`config.mk`:
```
export PLATFORM = ihp-sg13g2
export DESIGN_NAME = async_fifo_wr_ctrl
export DESIGN_NICKNAME = d
export VERILOG_FILES = /design/src/rtl/async_fifo_wr_ctrl.sv
export SDC_FILE = /design/constraint.sdc
export NUM_CORES = 1
export LEC_CHECK = 0
export CAP_MARGIN = 20
export CORE_ASPECT_RATIO = 0.6
export CORE_MARGIN = 17
export CORE_UTILIZATION = 30
export DETAILED_ROUTE_END_ITERATION = 10
export DONT_BUFFER_PORTS = 1
export PLACE_DENSITY_LB_ADDON = 0.12
export SETUP_SLACK_MARGIN = 0.5
export SKIP_CTS_REPAIR_TIMING = 1
export SYNTH_ARGS = -nofsm -noshare
export SYNTH_HDL_FRONTEND = slang
export SYNTH_SLANG_ARGS = --single-unit
```
`constraint.sdc`:
```
create_clock -name i_wr_clk -period 2.1 [get_ports i_wr_clk]
set_clock_uncertainty 0.2 [all_clocks]
set_input_delay 0.42 -clock i_wr_clk [delete_from_list [all_inputs] [get_ports i_wr_clk]]
set_output_delay 0.42 -clock i_wr_clk [all_outputs]
set_load 0.01 [all_outputs]
```
`src/rtl/async_fifo_wr_ctrl.sv`:
```
// Write-side pointer/flag controller for an async FIFO: synchronises the read
// Gray pointer into the write clock and produces wr_ptr, Gray wr_ptr, full/almost_full, level, overflow.
module async_fifo_wr_ctrl #(
  parameter int DEPTH              = 128,
  parameter int PTR_SIZE           = $clog2(DEPTH),
  parameter int SYNC_STAGES        = 2,
  parameter int ALMOST_FULL_THRESH = DEPTH - 4
) (
  input  logic                i_wr_clk,
  input  logic                i_wr_reset_n,
  input  logic                i_wr_en,
  input  logic [PTR_SIZE:0]   i_rd_ptr_gray,
  output logic                o_wr_accept,
  output logic [PTR_SIZE:0]   o_wr_ptr,
  output logic [PTR_SIZE:0]   o_wr_ptr_gray,
  output logic                o_full,
  output logic                o_almost_full,
  output logic [PTR_SIZE:0]   o_wr_count,
  output logic                o_overflow
);

  localparam int                PW        = PTR_SIZE + 1;
  localparam logic [PTR_SIZE:0] AF_THRESH = PW'(ALMOST_FULL_THRESH);

  function automatic logic [PTR_SIZE:0] bin2gray(input logic [PTR_SIZE:0] b);
    return b ^ (b >> 1);
  endfunction

  function automatic logic [PTR_SIZE:0] gray2bin(input logic [PTR_SIZE:0] g);
    logic [PTR_SIZE:0] b;
    b[PTR_SIZE] = g[PTR_SIZE];
    for (int i = PTR_SIZE - 1; i >= 0; i--) begin
      b[i] = b[i+1] ^ g[i];
    end
    return b;
  endfunction

  logic [SYNC_STAGES-1:0][PTR_SIZE:0] r_sync;
  logic [PTR_SIZE:0]                  r_wr_ptr;
  logic [PTR_SIZE:0]                  r_wr_ptr_gray;
  logic                               r_full;
  logic                               r_almost_full;
  logic [PTR_SIZE:0]                  r_wr_count;
  logic                               r_overflow;

  logic                               w_wr_accept;
  logic [PTR_SIZE:0]                  w_rq_gray;
  logic [PTR_SIZE:0]                  w_rq_bin;
  logic [PTR_SIZE:0]                  w_wr_ptr_next;
  logic [PTR_SIZE:0]                  w_full_pattern;
  logic                               w_full_next;
  logic [PTR_SIZE:0]                  w_wr_count_next;
  logic                               w_almost_full_next;

  // Plain flop chain: the port feeds stage 0 directly, no logic in between.
  always_ff @(posedge i_wr_clk) begin
    if (!i_wr_reset_n) begin
      r_sync <= '0;
    end else begin
      r_sync <= {r_sync[SYNC_STAGES-2:0], i_rd_ptr_gray};
    end
  end

  assign w_rq_gray = r_sync[SYNC_STAGES-1];
  assign w_rq_bin  = gray2bin(w_rq_gray);

  assign w_wr_accept   = i_wr_reset_n & i_wr_en & ~r_full;
  assign w_wr_ptr_next = r_wr_ptr + {{PTR_SIZE{1'b0}}, w_wr_accept};

  // Full when the write pointer is exactly one lap (DEPTH) ahead of the read pointer.
  assign w_full_pattern     = {~w_rq_gray[PTR_SIZE:PTR_SIZE-1], w_rq_gray[PTR_SIZE-2:0]};
  assign w_full_next        = (bin2gray(w_wr_ptr_next) == w_full_pattern);
  assign w_wr_count_next    = w_wr_ptr_next - w_rq_bin;
  assign w_almost_full_next = (w_wr_count_next >= AF_THRESH);

  always_ff @(posedge i_wr_clk) begin
    if (!i_wr_reset_n) begin
      r_wr_ptr      <= '0;
      r_wr_ptr_gray <= '0;
      r_full        <= 1'b0;
      r_almost_full <= 1'b0;
      r_wr_count    <= '0;
      r_overflow    <= 1'b0;
    end else begin
      r_wr_ptr      <= w_wr_ptr_next;
      r_wr_ptr_gray <= bin2gray(w_wr_ptr_next);
      r_full        <= w_full_next;
      r_almost_full <= w_almost_full_next;
      r_wr_count    <= w_wr_count_next;
      r_overflow    <= r_overflow | (i_wr_en & r_full);
    end
  end

  assign o_wr_accept   = w_wr_accept;
  assign o_wr_ptr      = r_wr_ptr;
  assign o_wr_ptr_gray = r_wr_ptr_gray;
  assign o_full        = r_full;
  assign o_almost_full = r_almost_full;
  assign o_wr_count    = r_wr_count;
  assign o_overflow    = r_overflow;

endmodule

```
Word-level counts from Yosys, hierarchy flattened
Index checks and enable logic that the tools add are counted.

word-level totals
  register bits after elaboration = 43
  input bits = 11

operators by class
  add/sub/neg operators = 2
  $lt $le $gt $ge = 1
  equal/unequal tests = 1
  bitwise gates (word level) = 14

operator list
  cell                                                                   count
  8-bit by 1-bit adder with 8-bit output                                 1
  8-bit equality test                                                    1
  8-bit by 7-bit >= comparator with 1-bit output, second input constant  1
  8-bit subtractor                                                       1
  8-bit by 7-bit XOR with 8-bit output                                   1
  1-bit XOR                                                              7
  1-bit bitwise AND                                                      3
  2-bit NOT                                                              1
  1-bit NOT                                                              1
  1-bit bitwise OR                                                       1

Longest topological paths before layout
Gate-level depths: netlist of the first run.

  depth in word-level cells = 9
  mapped depth = 11
  gate-level depth less buffers = 9

Worst setup path before layout of the first run
Ideal clock, no wire load.

  kind = input to register
  from = input i_wr_reset_n
  to = register r_almost_full (netlist: o_almost_full)
  arrival time = 1,892 ps
  data required time = 1,773 ps
  setup slack = -119 ps
  cell stages on the path = 10
  buffers on the path = 1
  path through = nand3b_1 -> buf_1 -> nor3_2 -> nand4_1 -> xnor2_1 -> a21oi_1 -> a22oi_1 -> and4_1 -> mux2_1 -> o21ai_1

between the ends
  cells in the longest elaborated chain, start to end = 5

ends and longest elaborated chain
  element                                         line  text
  start, declared                                 10    input logic i_wr_reset_n,
  1-bit bitwise AND (2 in series)                 67    assign w_wr_accept = i_wr_reset_n & i_wr_en & ~r_full;
  8-bit by 1-bit adder with 8-bit output          68    assign w_wr_ptr_next = r_wr_ptr + {{PTR_SIZE{1'b0}}, w_wr_accept};
  8-bit subtractor                                73    assign w_wr_count_next = w_wr_ptr_next - w_rq_bin;
  8-bit by 7-bit >= comparator with 1-bit output  74    assign w_almost_full_next = (w_wr_count_next >= AF_THRESH);
  end signal, assigned                            88    r_almost_full <= w_almost_full_next;
  end, declared                                   42    logic r_almost_full;

Several ways; a longest one is shown, not always the timed one.
A chain may end at the register's enable or synchronous reset.

Worst setup path after layout of the first run
Same ends and word-level chain as after synthesis.

==> results of run 1 <==
## kinds of logic after synthesis
group           Yosys count  share of synthesized area, %
buf+inv                  31                          6.03
simple gates            114                          22.9
mux                       7                          2.88
compound gates           41                          9.22
flops                    42                          44.7
xor+xnor                 45                          14.2
other cells               1                         0.158
## worst max-delay path by stage
stage	slack [ns]	to	from	depth (start not counted)
5_1_grt	-0.11	o_almost_full	i_wr_reset_n	11
2_1_floorplan	-0.04	o_almost_full	w_rq_gray[7]	9
3_5_place_dp	-0.25	o_almost_full	i_wr_reset_n	10
4_1_cts	-0.09	o_almost_full	w_rq_gray[7]	11
6_report	-0.04	o_almost_full	i_wr_reset_n	11
3_3_place_gp	-0.22	o_almost_full	i_wr_reset_n	10
## state kept, by name, summed over array words and instances, names as in the netlist
register and flops:
w_rq_gray 8, o_almost_full 1, o_full 1, r_sync 8
o_overflow 1, o_wr_ptr 8, o_wr_count 8, o_wr_ptr_gray 7
## final cells by class
class | instances | area, um^2 | share of cell area, %
multi-input combinational | 207 | 2290 | 40.3
sequential | 42 | 2060 | 36.3
timing repair buffer | 84 | 693 | 12.2
tie | 42 | 305 | 5.36
clock inverter | 6 | 32.7 | 0.575
clock buffer | 9 | 212 | 3.73
inverter | 16 | 88.9 | 1.56
## per-stage QoR
step | instances | power [uW] | setup TNS (ns) | cell area [um^2] | util, %
after global routing | 406 | 2040 | -0.326 | 5680 | 39.3
after global placement | 363 | 1400 | -0.801 | 5140 | 35.6
after detailed placement | 363 | 1400 | -0.935 | 5140 | 35.6
final | 406 | 1960 | -0.0356 | 5680 | 39.3
after floorplan | 322 | 1330 | -0.0480 | 4910 | -
after CTS | 378 | 1950 | -0.0952 | 5390 | 37.3
## routing by layer
layer | vias up | global-route usage [%]
Metal1 | 1175 | -
Metal5 | - | 0
Metal3 | 32 | 10.3
Metal2 | 926 | 8.69
Metal4 | 6 | 0.0860
## report_power, final
part	total (uW)	internal [uW]	switching [uW]
Clock	541	323	217
Sequential	1160	1140	20.0
Combinational	258	128	130
## layout by cell type, fill, tap and decap left out, drive strengths merged
cell type	netlist	layout
a22oi	2	2
and4	1	1
or3	1	1
nand2b	4	4
and2	36	36
or4	2	2
nor2b	8	8
xnor2	35	35
nand3	3	3
nand4	10	10
nor2	13	13
buf	15	93
dfrbpq	42	42
nor4	1	1
mux2	7	7
xor2	10	10
nand3b	3	3
a21o	4	4
o21ai	17	17
a221oi	5	5
nor3	11	11
and3	2	2
a21oi	13	13
tiehi	1	42
or2	2	2
inv	16	22
nand2	17	17
==> run_results.csv, run 1 <==
group,metric,value,unit
run_status,outcome,"finished with violations",
run_status,violations,"setup timing",
setup_path,cp_slowest_stage_delay,0.22,ns
min_path,min_from,"r_sync[2]",
floorplanning,die_width,194,um
cells_and_area,syn_to_final_growth,23.4,%
setup_path,critPathMaxFanout,43,
timing,fin_ws,-0.0356,ns
yosys,syn_area_per_cell,16.4,um^2
floorplanning,fp.dieArea,25200,um^2
setup_path,required,1.94,ns
drt,wl_metal4,131,um
min_path,hold_depth,1,
timing,min_period,2.14,ns
drt,top_layer,"Metal5",
yosys,synth.top_cell.area_share,44.7,%
global_route,antenna_found_initial,0,
setup_path,rrSetupSlack,0.01,ns
timing,final-hold-violation-count,0,
setup_path,cp_top_family,"simple AND/OR/NAND/NOR gates",
floorplanning,row_count,24,
drt,drc_errors,0,
cells_and_area,nNetsFinal,413,
yosys,synth_seq_cells,42,
drt,viasPerCell,5.27,
setup_path,cp_data_arrival_time,1.98,ns
setup_path,worstSetupPathType,"input pin to flip-flop",
drt,antenna_left,0,
cts,cts_tree,"done",
setup_path,crit_buf_inv,2,
yosys,syn_area,4600,um^2
timing,fmax,0.468,GHz
cells_and_area,final_layout_size_suffix_gt1_share,11.8,%
setup_path,reg2reg_to,"o_almost_full",
floorplanning,taps,0,
drt,wl_metal2,3.68,mm
global_route,grt_max_degree,44,
power,p_leak,0.569,uW
drt,wl_per_cell,21.9,um
yosys,synth_common_cells,"42 x dfrbpq_1, 36 x and2_1, 35 x xnor2_1, 17 x nand2_1, 17 x o21ai_1",
drt,metal3_length,5.06,mm
setup_path,r2r_start,"o_full",
floorplanning,dieHeight,130,um
setup_path,reg2reg_depth,11,
yosys,netlist-cell-type-count,35,
placed_design,port_buffers,0,
cts,cts.htree.levels,3,
setup_path,critPathLaunchType,"input pin",
setup_path,cp_slowest_cell,"or4_1",
cts,clock_sinks,42,
floorplanning,initial_core_util,31.9,%
cts,cts_buffers,9,
drt,drtIter0Drc,70,
yosys,ys_warn_count,1,
placed_design,pre_cts_ws,-0.250,ns
placed_design,dpl.hpwl,6.77,mm
cts,clk_latency,0.18,ns
timing,hold_ws,0.0559,ns
timing,setup_violations,1,
yosys,synth_ff_type,"dfrbpq_1",
global_route,grt.total_usage,4.83,%
min_path,hold_path_end,"w_rq_gray[2]",
cts,clk_path_buf_depth,2,
timing,finalMaxSlewViolations,0,
timing,relSlewSlack,90.8,%
timing,tightest_slew,0.231,ns
yosys,yosysSeqAreaShare,44.7,%
yosys,synth.most_common_cell,"dfrbpq_1",
power,powerDensity,344,nW/um^2
timing,post-route-period-util,102,%
yosys,synth_top_cell_by_area,"dfrbpq_1",
run,cap_violations,0,
drt,drt-total-wl,8.90,mm
placed_design,gp_congestion,0.464,
yosys,netlist_top_cells_area,"dfrbpq_1 45%, xnor2_1 11%, and2_1 7.1%",
cts,clk_pin_slew,0.03,ns
min_path,min_path_type,"flip-flop to flip-flop",
global_route,grt_pass1_wl,13.5,mm
drt,vias,2139,
cells_and_area,diodes,0,
drt,drt_first_pass_iters,4,
timing,drv_fanout,0,
cells_and_area,fillers,946,
power,ir_worst_vdd,2570,uV
cts,cts_root_buf,"buf_8",
yosys,synthCells,281,
floorplanning,coreArea,14500,um^2
setup_path,path_cells,"nand3b_1 > buf_4 > nor3_2 > buf_2 > mux2_1 > a221oi_1 > or3_1 > nand3_1 > xnor2_1 > or4_1 > o21ai_1",
global_route,grt_pass1_vias,2160,
timing,rsz0062_at_grt,"yes",
global_route,overflow,0,
floorplanning,pin_count,39,
setup_path,crit_path_end_kind,"flip-flop",
Power figures use the tool's default switching activity.
==> run 2, diff against run 1 <==
--- a/config.mk
+++ b/config.mk
@@ -11,7 +11,8 @@
 export CORE_UTILIZATION = 30
 export DETAILED_ROUTE_END_ITERATION = 10
 export DONT_BUFFER_PORTS = 1
-export PLACE_DENSITY_LB_ADDON = 0.12
+export HOLD_SLACK_MARGIN = 0.03
+export PLACE_DENSITY = 0.56
 export SETUP_SLACK_MARGIN = 0.5
 export SKIP_CTS_REPAIR_TIMING = 1
 export SYNTH_ARGS = -nofsm -noshare
==> constraint.sdc (replaced) <==
create_clock -name i_wr_clk -period 2.1 [get_ports i_wr_clk]
set_clock_uncertainty 0.2 [all_clocks]
set_input_delay 0.21 -clock i_wr_clk [delete_from_list [all_inputs] [get_ports i_wr_clk]]
set_output_delay 0.21 -clock i_wr_clk [all_outputs]
set_load 0.01 [all_outputs]
==> run 2 against run 1 <==
Effect of this change: the flow finishes with violations (fanout limit); cell area increased by 2.0%; combinational power increased by 5%; critical path depth up 1; worst hold slack worse by 0.021 ns; global-route usage shrank 0.081 points; clock power hardly changed; final cell count down 0.74%; non-clock buffer count is 3 lower; register-to-register slack better by 0.03 ns; sequential share of layout area is 0.74 points lower; critical path type is now flip-flop to flip-flop; via count rose by 0.19%; fmax is 3.7% higher.
==> run_results.csv, run 2 (same netlist as run 1, synthesis figures left out) <==
group,metric,value,unit
run_status,outcome,"finished with violations",
run_status,violations,"fanout limit",
cells_and_area,diodes,0,
cells_and_area,nNetsFinal,410,
cells_and_area,layout_common_cells,"48 x buf_1, 42 x tiehi, 40 x dfrbpq_1",
cts,cts.htree.levels,3,
drt,antenna_left,0,
setup_path,cp_data_arrival_time,1.91,ns
timing,finalMaxSlewViolations,0,
timing,fmax,0.486,GHz
placed_design,dp.cells,342,
floorplanning,coreArea,14500,um^2
global_route,grt.total_usage,4.75,%
cts,cts_tree,"done",
placed_design,pre_cts_ws,-0.0437,ns
min_path,min_path_type,"input pin to flip-flop",
drt,viasPerCell,5.32,
drt,drt-total-wl,9.07,mm
cells_and_area,layout_commonest_cell,"buf_1",
setup_path,required,1.95,ns
global_route,overflow,0,
cts,clock_sinks,42,
drt,drt_first_pass_iters,4,
timing,min_period,2.06,ns
cts,clk_path_buf_depth,2,
floorplanning,pin_count,39,
power,ir_worst_vdd,8350,uV
cells_and_area,final_layout_size_suffix_gt1_share,10.4,%
setup_path,critPathMaxFanout,6,
drt,wl_per_cell,22.5,um
floorplanning,initial_core_util,31.9,%
global_route,grt_max_degree,44,
timing,relSlewSlack,77.7,%
global_route,grt_pass1_wl,13.3,mm
drt,drtIter0Drc,68,
setup_path,critPathLaunchType,"flip-flop",
power,powerDensity,339,nW/um^2
setup_path,worstSetupPathType,"flip-flop to flip-flop",
timing,setup_violations,0,
cells_and_area,fin_cells,403,
global_route,antenna_found_initial,0,
drt,vias,2143,
timing,rsz0062_at_grt,"yes",
cts,cts_root_buf,"buf_8",
floorplanning,die_width,194,um
timing,hold_ws,0.0347,ns
cts,clk_latency,0.18,ns
cells_and_area,syn_to_final_growth,25.9,%
drt,drc_errors,0,
floorplanning,fp.dieArea,25200,um^2
cts,clk_pin_slew,0.03,ns
floorplanning,taps,0,
timing,drv_fanout,1,
cts,cts_buffers,9,
timing,fin_ws,0.0404,ns
floorplanning,row_count,24,
timing,final-hold-violation-count,0,
placed_design,gp_congestion,0.488,
setup_path,crit_path_end_kind,"flip-flop",
placed_design,dpl.hpwl,6.75,mm
cells_and_area,post-route-util,40.1,%
power,p_leak,0.565,uW
placed_design,port_buffers,0,
run,cap_violations,0,
floorplanning,dieHeight,130,um
timing,post-route-period-util,98.1,%
timing,tightest_slew,0.558,ns
global_route,grt_pass1_vias,2117,
==> run 2: worst paths after layout <==
path / cells past startpoint / end / slack, ns / start
setup / recovery: 12 / o_almost_full / 0.04 / o_full
hold reg to reg: 1 / w_rq_gray[3] / 0.06 / r_sync[3]
setup reg to reg: 12 / o_almost_full / 0.04 / o_full
hold / removal: 3 / o_wr_count[2] / 0.03 / i_wr_reset_n
==> run 2: metrics by stage <==
step	cell area [um^2]	power, uW	TNS, ns
detailed placement	4990	1380	-0.0667
finish	5800	1960	0
global placement	4990	1380	-0.0574
CTS	5240	1940	-0.142
global route	5800	2050	-0.267
floorplan	4930	1340	-0.0416
==> run 2: power by group <==
part	total, uW	switching (uW)	internal (uW)
sequential	1160	20.7	1140
combinational	270	134	136
clock	538	214	323
==> run 2: critical path, stage by stage (launching register included) <==
cell and delay [ns]:
dfrbpq_1 0.18, nand3b_1 0.11, buf_4 0.10, nor3_2 0.12
buf_8 0.11, mux2_1 0.15, a221oi_1 0.20, or3_1 0.14
nand3_1 0.15, buf_1 0.12, mux2_1 0.13, xnor2_1 0.13
o21ai_1 0.10
==> run 2: final cells by class <==
type	count	area, um^2
inverters	16	92.5
clock inverters	6	32.7
fillers	928	8660
multi-input cells	207	2280
repair buffers	81	811
flip-flops and latches	42	2060
clock buffers	9	212
tie cells	42	305
==> run 2: routing by layer <==
layer	GRT usage, %	up-vias	wire length, um
Metal5	0	-	0
Metal1	-	1173	-
Metal2	9.10	938	4020
Metal4	0	0	98
Metal3	9.76	32	4960
==> run 3, diff against run 2 <==
--- a/config.mk
+++ b/config.mk
@@ -7,12 +7,11 @@
 export LEC_CHECK = 0
 export CAP_MARGIN = 20
 export CORE_ASPECT_RATIO = 0.6
-export CORE_MARGIN = 17
 export CORE_UTILIZATION = 30
 export DETAILED_ROUTE_END_ITERATION = 10
 export DONT_BUFFER_PORTS = 1
 export HOLD_SLACK_MARGIN = 0.03
-export PLACE_DENSITY = 0.56
+export PLACE_DENSITY = 0.54
 export SETUP_SLACK_MARGIN = 0.5
 export SKIP_CTS_REPAIR_TIMING = 1
 export SYNTH_ARGS = -nofsm -noshare
==> constraint.sdc (replaced) <==
create_clock -name i_wr_clk -period 2 [get_ports i_wr_clk]
set_clock_uncertainty 0.2 [all_clocks]
set_input_delay 0.2 -clock i_wr_clk [delete_from_list [all_inputs] [get_ports i_wr_clk]]
set_output_delay 0.2 -clock i_wr_clk [all_outputs]
set_load 0.01 [all_outputs]
==> run 3 against run 2 <==
Effect of this change: the run ends with fanout limit, setup timing unresolved; global-route usage hardly changed; sequential cell count stayed put; sequential power is 5% higher; die area is 1.3% higher; critical endpoint unchanged.
==> run_results.csv, run 3 (same netlist as run 1, synthesis figures left out) <==
group,metric,value,unit
run_status,outcome,"finished with violations",
run_status,violations,"fanout limit, setup timing",
timing,tightest_slew,0.622,ns
placed_design,dp.cells,354,
power,combPwrFrac,13.4,%
cts,clk_pin_slew,0.03,ns
global_route,grt_pass1_wl,13.5,mm
power,power.total,2070,uW
timing,setup_violations,1,
cts,clk_latency,0.18,ns
drt,antenna_left,0,
timing,final-hold-violation-count,0,
floorplanning,pin_count,39,
power,pwr-share-clk,27.8,%
timing,drv_fanout,1,
power,powerDensity,356,nW/um^2
timing,finalMaxSlewViolations,0,
setup_path,critPathLaunchType,"flip-flop",
drt,viasPerCell,5.27,
drt,drt-total-wl,9.01,mm
setup_path,rrSetupSlack,-0.03,ns
cells_and_area,post-route-util,38.6,%
cells_and_area,layout_commonest_cell,"buf_1",
placed_design,dpl.hpwl,6.65,mm
min_path,hold_depth,1,
global_route,overflow,0,
setup_path,critPathMaxFanout,5,
timing,fmax,0.493,GHz
drt,drt_first_pass_iters,4,
floorplanning,row_count,25,
cells_and_area,diodes,0,
setup_path,cp_data_arrival_time,1.88,ns
setup_path,reg2reg_depth,10,
power,ir_worst_vdd,5910,uV
cells_and_area,final_layout_size_suffix_gt1_share,9.73,%
global_route,grt_pass1_vias,2146,
cts,cts_tree,"done",
cells_and_area,fillers,975,
floorplanning,dieHeight,131,um
setup_path,path_cells,"xor2_1 > xor2_1 > xnor2_1 > buf_2 > mux2_2 > o21ai_1 > o21ai_1 > mux2_1 > or4_1 > o21ai_1",
floorplanning,die_width,195,um
cts,cts.htree.levels,3,
placed_design,port_buffers,0,
floorplanning,initial_core_util,30.6,%
drt,drtIter0Drc,126,
global_route,grt_max_degree,44,
placed_design,gp_congestion,0.492,
floorplanning,fp.dieArea,25500,um^2
timing,min_period,2.03,ns
timing,fin_ws,-0.0297,ns
drt,wl_per_cell,22.5,um
cts,clock_sinks,42,
floorplanning,taps,0,
setup_path,cp_slowest_stage_delay,0.23,ns
cells_and_area,syn_to_final_growth,26.2,%
run,cap_violations,0,
power,swShare,19.1,%
cts,clk_path_buf_depth,2,
drt,vias,2113,
cts,cts_root_buf,"buf_8",
setup_path,required,1.85,ns
setup_path,cp_slowest_cell,"xor2_1",
cells_and_area,layout_common_cells,"53 x buf_1, 42 x tiehi, 38 x dfrbpq_1",
timing,rsz0062_at_grt,"yes",
cts,cts_buffers,9,
setup_path,crit_top_cell,"o21ai_1",
power,p_leak,0.603,uW
timing,post-route-period-util,101,%
floorplanning,coreArea,15100,um^2
power,seqPwrFrac,58.8,%
global_route,antenna_found_initial,0,
cells_and_area,fin_cells,401,
setup_path,crit_path_end_kind,"flip-flop",
timing,relSlewSlack,75.2,%
setup_path,worstSetupPathType,"flip-flop to flip-flop",
drt,drc_errors,0,
global_route,grt.total_usage,4.76,%
cells_and_area,nNetsFinal,408,
min_path,min_path_type,"flip-flop to flip-flop",
power,power.internal,1670,uW
power,p_switching,394,uW
[run 3: worst max-delay path: cells and delay by family (launching register included)]
family                 cells  cell delay, ns
multiplexers               2            0.34
buffers and inverters      1            0.14
flip-flops                 1            0.19
AND/OR/NAND/NOR            1            0.22
XOR/XNOR                   3            0.53
AO/OA/AOI/OAI              3            0.27
[run 3: final timing paths]
path	from	to
setup / recovery	w_rq_gray[7]	o_almost_full
hold / removal	r_sync[4]	w_rq_gray[4]
setup reg to reg	w_rq_gray[7]	o_almost_full
hold reg to reg	r_sync[4]	w_rq_gray[4]
[run 3: power groups by stage]
stage	clock (uW)	sequential (uW)	combinational [uW]
3_3_place_gp	0	1230	229
5_1_grt	634	1220	307
3_5_place_dp	0	1230	232
2_1_floorplan	0	1220	185
6_report	575	1220	276
4_1_cts	596	1220	234
[run 3: final cells by class]
type                            count  area [um^2]  share of cell area (%)
Clock buffer                        9          212                    3.65
Clock inverter                      6         32.7                   0.562
Tie cell                           42          305                    5.25
Timing Repair Buffer               79          807                    13.9
Multi-Input combinational cell    207         2300                    39.6
Sequential cell                    42         2060                    35.5
Inverter                           16         87.1                    1.50
[run 3: per-layer routing]
layer	wire [um]	vias to the layer above	global-route usage [%]	part of all wire [%]
Metal1	-	1160	-	-
Metal2	3820	941	9.11	42
Metal3	5150	12	9.74	57
Metal4	48	0	0	0.53
Metal5	0	-	0	0
[run 3: through the flow]
stage	hold slack (ns)	worst slack [ns]	area, um^2	TNS (ns)
after floorplan	0.0490	-0.139	4930	-0.361
after detailed placement	0.0505	-0.134	5080	-0.324
after CTS	-0.109	-0.145	5330	-0.395
final	0.0587	-0.0297	5810	-0.0297
after global routing	0.0652	-0.203	5810	-0.661
after global placement	0.0531	-0.0851	5080	-0.167
